===== src/rtl/mips_multicycle_core.sv =====
// Multicycle MIPS-subset core: FETCH/DECODE/EXEC/MEM/WB/HALT FSM, 32-entry register file, req/ack memories.
// Optional beq/bne support is enabled by defining MIPS_MULTICYCLE_BRANCH_EN.
module mips_multicycle_core #(
    parameter int XLEN    = 32,
    parameter int IMEM_AW = 10,
    parameter int DMEM_AW = 10
) (
    input  logic                 clock,
    input  logic                 reset,
    output logic                 imem_req,
    output logic [IMEM_AW-1:0]   imem_addr,
    input  logic                 imem_ack,
    input  logic [31:0]          imem_rdata,
    output logic                 dmem_req,
    output logic                 dmem_we,
    output logic [DMEM_AW-1:0]   dmem_addr,
    output logic [XLEN-1:0]      dmem_wdata,
    input  logic                 dmem_ack,
    input  logic [XLEN-1:0]      dmem_rdata,
    output logic [IMEM_AW+1:0]   pc,
    output logic                 retire,
    output logic                 halted
);
    localparam int PW = IMEM_AW + 2;

    localparam logic [2:0] S_FETCH  = 3'd0;
    localparam logic [2:0] S_DECODE = 3'd1;
    localparam logic [2:0] S_EXEC   = 3'd2;
    localparam logic [2:0] S_MEM    = 3'd3;
    localparam logic [2:0] S_WB     = 3'd4;
    localparam logic [2:0] S_HALT   = 3'd5;

    logic [2:0]      state_q, state_d;
    logic [PW-1:0]   pc_q, pc_d, ipc_q, ipc_d;
    logic            armed_q, armed_d;
    logic            retire_q, retire_d;
    logic [31:0]     ir_q, ir_d;
    logic [XLEN-1:0] a_q, a_d, b_q, b_d, res_q, res_d;
    logic [XLEN-1:0] rf_q [32];
    logic            rf_we;
    logic [4:0]      rf_waddr;
    logic [XLEN-1:0] rf_wdata;

    logic [5:0]      op, funct;
    logic [4:0]      rs, rt, rd, shamt;
    logic [15:0]     imm;
    logic [XLEN-1:0] simm, zimm;

    assign op    = ir_q[31:26];
    assign rs    = ir_q[25:21];
    assign rt    = ir_q[20:16];
    assign rd    = ir_q[15:11];
    assign shamt = ir_q[10:6];
    assign funct = ir_q[5:0];
    assign imm   = ir_q[15:0];
    assign simm  = {{(XLEN-16){imm[15]}}, imm};
    assign zimm  = {{(XLEN-16){1'b0}}, imm};

`ifdef MIPS_MULTICYCLE_BRANCH_EN
    logic [PW-1:0] boff;
    assign boff = PW'({{14{imm[15]}}, imm, 2'b00});
`endif

    // The first cycle after reset holds imem_req low; armed_q opens the fetch one cycle later.
    assign imem_req   = (state_q == S_FETCH) && armed_q;
    assign imem_addr  = pc_q[IMEM_AW+1:2];
    assign dmem_req   = (state_q == S_MEM);
    assign dmem_we    = dmem_req && (op == 6'd43);
    assign dmem_addr  = res_q[DMEM_AW+1:2];
    assign dmem_wdata = dmem_req ? b_q : '0;
    assign pc         = (state_q == S_FETCH) ? pc_q : ipc_q;
    assign retire     = retire_q;
    assign halted     = (state_q == S_HALT);

    always_comb begin
        state_d  = state_q;
        pc_d     = pc_q;
        ipc_d    = ipc_q;
        armed_d  = 1'b1;
        retire_d = 1'b0;
        ir_d     = ir_q;
        a_d      = a_q;
        b_d      = b_q;
        res_d    = res_q;
        rf_we    = 1'b0;
        rf_waddr = (op == 6'd0) ? rd : rt;
        rf_wdata = res_q;
        case (state_q)
            S_FETCH: begin
                if (imem_req && imem_ack) begin
                    ir_d    = imem_rdata;
                    ipc_d   = pc_q;
                    pc_d    = pc_q + PW'(4);
                    state_d = S_DECODE;
                end
            end
            S_DECODE: begin
                a_d     = (rs == 5'd0) ? '0 : rf_q[rs];
                b_d     = (rt == 5'd0) ? '0 : rf_q[rt];
                state_d = S_EXEC;
            end
            S_EXEC: begin
                // Unrecognised encodings fall through as NOPs that retire here.
                state_d  = S_FETCH;
                retire_d = 1'b1;
                case (op)
                    6'd0: begin
                        state_d  = S_WB;
                        retire_d = 1'b0;
                        case (funct)
                            6'd0:    res_d = b_q << shamt;
                            6'd2:    res_d = b_q >> shamt;
                            6'd32:   res_d = a_q + b_q;
                            6'd34:   res_d = a_q - b_q;
                            6'd36:   res_d = a_q & b_q;
                            6'd37:   res_d = a_q | b_q;
                            6'd38:   res_d = a_q ^ b_q;
                            6'd39:   res_d = ~(a_q | b_q);
                            default: begin
                                state_d  = S_FETCH;
                                retire_d = 1'b1;
                            end
                        endcase
                    end
                    6'd8:  begin res_d = a_q + simm; state_d = S_WB; retire_d = 1'b0; end
                    6'd12: begin res_d = a_q & zimm; state_d = S_WB; retire_d = 1'b0; end
                    6'd13: begin res_d = a_q | zimm; state_d = S_WB; retire_d = 1'b0; end
                    6'd14: begin res_d = a_q ^ zimm; state_d = S_WB; retire_d = 1'b0; end
                    6'd35, 6'd43: begin
                        res_d    = a_q + simm;
                        state_d  = S_MEM;
                        retire_d = 1'b0;
                    end
`ifdef MIPS_MULTICYCLE_BRANCH_EN
                    6'd4, 6'd5: begin
                        if ((a_q == b_q) == (op == 6'd4)) pc_d = pc_q + boff;
                    end
`endif
                    6'd63:   state_d = S_HALT;
                    default: ;
                endcase
            end
            S_MEM: begin
                if (dmem_ack) begin
                    if (op == 6'd43) begin
                        state_d  = S_FETCH;
                        retire_d = 1'b1;
                    end else begin
                        res_d   = dmem_rdata;
                        state_d = S_WB;
                    end
                end
            end
            S_WB: begin
                rf_we    = 1'b1;
                state_d  = S_FETCH;
                retire_d = 1'b1;
            end
            default: state_d = S_HALT;
        endcase
    end

    always_ff @(posedge clock) begin
        if (reset) begin
            state_q  <= S_FETCH;
            pc_q     <= '0;
            ipc_q    <= '0;
            armed_q  <= 1'b0;
            retire_q <= 1'b0;
        end else begin
            state_q  <= state_d;
            pc_q     <= pc_d;
            ipc_q    <= ipc_d;
            armed_q  <= armed_d;
            retire_q <= retire_d;
        end
    end

    always_ff @(posedge clock) begin
        ir_q  <= ir_d;
        a_q   <= a_d;
        b_q   <= b_d;
        res_q <= res_d;
    end

    // Register 0 is never written, so it keeps its reset value of zero.
    always_ff @(posedge clock) begin
        if (reset) begin
            for (int i = 0; i < 32; i++) rf_q[i] <= '0;
        end else if (rf_we && (rf_waddr != 5'd0)) begin
            rf_q[rf_waddr] <= rf_wdata;
        end
    end
endmodule


===== config.mk =====
export PLATFORM = ihp-sg13g2
export DESIGN_NAME = mips_multicycle_core
export DESIGN_NICKNAME = d
export VERILOG_FILES = /design/src/rtl/mips_multicycle_core.sv
export SDC_FILE = /design/constraint.sdc
export NUM_CORES = 2
export LEC_CHECK = 0
export BUFFER_PORTS_ARGS = -buffer_cell sg13g2_buf_2
export CAP_MARGIN = 20
export CORE_MARGIN = 17
export CORE_UTILIZATION = 53
export DETAILED_ROUTE_END_ITERATION = 7
export GPL_TIMING_DRIVEN = 0
export PLACE_DENSITY = 0.79
export SLEW_MARGIN = 10
export SYNTH_ARGS = -nofsm -noshare
export SYNTH_HDL_FRONTEND = slang
export SYNTH_SLANG_ARGS = --single-unit

===== constraint.sdc =====
create_clock -name clock -period 2.81 [get_ports clock]
set_input_delay 0.1405 -clock clock [delete_from_list [all_inputs] [get_ports clock]]
set_output_delay 0.1405 -clock clock [all_outputs]
set_load 0.005 [all_outputs]

==> impl_results.md <==
* Final core occ at 65.1%
* Critical path type: reg -> reg
* Largest net degree at the start of global routing at 17
* Worst-margin pin slew at 654 ps
* Vias in the first global route at 72254
* Clk_skew at 22.2 ps
* Die footprint at 288000 um^2
* Gr usage total at 23.5%
* Taps Inserted at 0
* Critical path required time at 3120 ps
* Min setup slack post-route at -555 ps
* Area leader, netlist: dfrbpq_1
* Area of the multi-input gates at 69400 um^2
* CTS Buf Count at 193
* Final period util at 120%
* Area contributors post-synth: dfrbpq_1 (42%), mux4_1 (14%), nand2_1 (11%)
* Outcome: finished with violations
* Endpoints failing hold at 0
* Synth Flop Type: dfrbpq_1
* RePlAce Congestion at 0.681
* DIE HEIGHT at 536 um
* Area delta synth->final at 21.9%
* CP startpoint: b_q[3]
* Filler cells at 11734
* VDD IR-drop max at 10900 uV
* Leakage at 6550 nW
* GRT busiest layer: Metal2
* Share of cells above drive strength 1 at 8.21%
* Most common cell after layout, fill and taps aside: nand2_1
* Clock Tree Root: buf_16
* Initial Util at 53.4%
* Final nets at 10723
* DR WL/cell at 51.5 um
* IO buf count at 132
* Distinct cell type count after synthesis at 39
* Net Sw Frac at 31.3%
* Area share of the largest cell type after synthesis at 41.9%
* Min cycle time layout at 3360 ps
* Finish-stage setup viols at 50
* Worst-path fanout max at 4
* Unrepaired setup endpoints after global routing: yes
* Syn Inst Count at 8202
* Power Density at 378 nW/um^2
* Latest clock arrival within the worst-skew pair at 440 ps
* FMAX at 0.297 GHz
* Initial antenna violation count at 1
* Post-DP HPWL at 452000 um
* Metal3 Use GR at 33.2%
* Part of the Yosys area used for sequential elements at 41.9%
* Max-fanout violation count at 1
* Metal2 Use GR at 49.1%
* Clock Power Share at 26.8%
* First-pass GRT wire length at 723000 um
* Max-slew violation count at 0
* FF+latch count, synth at 1145
* Comb pwr share at 35.8%
* Core footprint at 251000 um^2
* Ant. Diodes at 0
* Reg area at 56100 um^2
* Mean post-synth cell area at 16.3 um^2
* Synth warn at 1
* CP startpoint kind: flop
* Internal cell power at 0.0422 W
* I/O Pins at 137
* Commonest cells after routing, fill and taps aside: nand2_1 (1986), buf_1 (1538), o21ai_1 (1276)
* CTS tree: built
* H-tree depth at 5
* Reg2reg start: b_q[3]
* Drt total wl at 549000 um
* Clock Pin Slew Worst Setup and Hold Paths at 20 ps
* TritonRoute pass-1 iters at 8
* Switching power at 0.0193 W
* CP endpoint kind: flop
* Post-DRT Antenna Nets at 0
* Clock Sinks at 1145
* Path category of the worst min-delay check: in -> reg
* Die X at 536 um
* Mapped cell area at 134000 um^2
* Beginning of the worst hold path: dmem_rdata[12]
* Relative slew slack at 73.9%
* Number of DRC markers in iteration 0 at 14273
* Arrival @ worst endpoint at 3680 ps
* Vias at 83835
* Max clock buf depth at 4
* Violated checks: fanout limit, setup timing
* DRC viols at 0
* GRT Residual Overflow at 0
* Max Cap Viol at 0
* Rows at 132
* Sequential share of power at 37.5%
* Power, Total at 0.0615 W
* Vias/cell at 7.86
* Grt Metal4 use at 13.5%
## power by group through the flow
stage | sequential [W] | combinational [W] | clock (W)
after CTS | 0.0230 | 0.0201 | 0.0162
after floorplan | 0.0231 | 0.0117 | 0
after global routing | 0.0231 | 0.0221 | 0.0168
final | 0.0231 | 0.0220 | 0.0165
after global placement | 0.0232 | 0.0174 | 0
after detailed placement | 0.0232 | 0.0191 | 0
## logic make-up after synthesis
logic type      Yosys count  share of synthesized area, %
compound gates         1934                          14.0
other cells               2                        0.0109
simple gates           2911                          16.8
xor+xnor                168                          1.82
mux                     864                          18.9
flops                  1145                          41.9
buf+inv                1178                          6.50
## sequential cells by signal, indices dropped and copies added, names as in the netlist
register	flops
retire	1
armed_q	1
ir_q	32
ipc_q	10
res_q	32
rf_q	992
a_q	32
b_q	32
state_q	3
pc_q	10
## routing by layer
layer   routed length [um]  share of wire, %
Metal3              208000                38
Metal4              136000                25
Metal5               15500               2.8
Metal2              189000                34
## metrics by stage
stage                     setup slack [ps]  TNS (ps)  cell area (um^2)  hold WS (ps)  cells
final                                 -555     -9680            163000          63.7  10671
after floorplan                       45.6         0            142000           236   9347
after CTS                             -370     -4120            162000          2.17  10649
after global placement               -1570    -79390            143000           286   9479
after detailed placement             -2550   -349780            149000           290  10267
after global routing                  -691    -11670            163000          2.10  10671
## worst max-delay path: stages, from the launching register on
cell and delay [ps]:
dfrbpq_2 190, buf_8 70, nor4_2 150, buf_2 140, nand3_1 140, buf_2 140
buf_1 80, nand3_1 40, nand3b_1 100, buf_1 90, or4_1 200, a221oi_1 120
a221oi_1 130, buf_2 130, o21ai_1 180, a221oi_1 120, buf_2 140, a21oi_2 120
buf_2 110, nor2_2 30, xor2_1 170, a221oi_1 140, o21ai_1 170, a221oi_1 80
nor3_2 170, a21o_1 110
## what timing repair did
| action | 4_1_cts | 5_1_grt |
|---|---|---|
| hold endpoints to repair | 52 | 1 |
| hold buffers | 49 | 1 |
| resized for setup | 502 | 150 |
| setup buffers | 147 | 51 |
| endpoints found under the setup margin | 1016 | 907 |
| pin swaps | 109 | 83 |
## final cells by class
class | count | share of cell area, %
Buffer | 1016 | 5.00
Clock buffer | 210 | 5.84
Clock inverter | 1 | 0.00334
Inverter | 141 | 0.475
Multi-Input combinational cell | 5877 | 42.6
Sequential cell | 1145 | 34.4
Tie cell | 1147 | 5.11
Timing Repair Buffer | 1134 | 6.57
## cells in the mapped netlist (all sizes together), types with 94 or more instances
library cell,count
a21oi,278
nand2,2000
dfrbpq,1145
nor2b,154
o21ai,1276
mux4,479
mux2,385
buf,1037
a221oi,129
a22oi,207
inv,141
nor2,318
nand2b,94
## worst paths after layout
kind | depth (start not counted) | end | slack [ps]
setup / recovery | 25 | res_q[24] | -550
setup reg to reg | 25 | res_q[24] | -550
hold / removal | 3 | res_q[12] | 60
hold reg to reg | 2 | ipc_q[5] | 300
No activity file was read; power rests on OpenSTA's default activity.
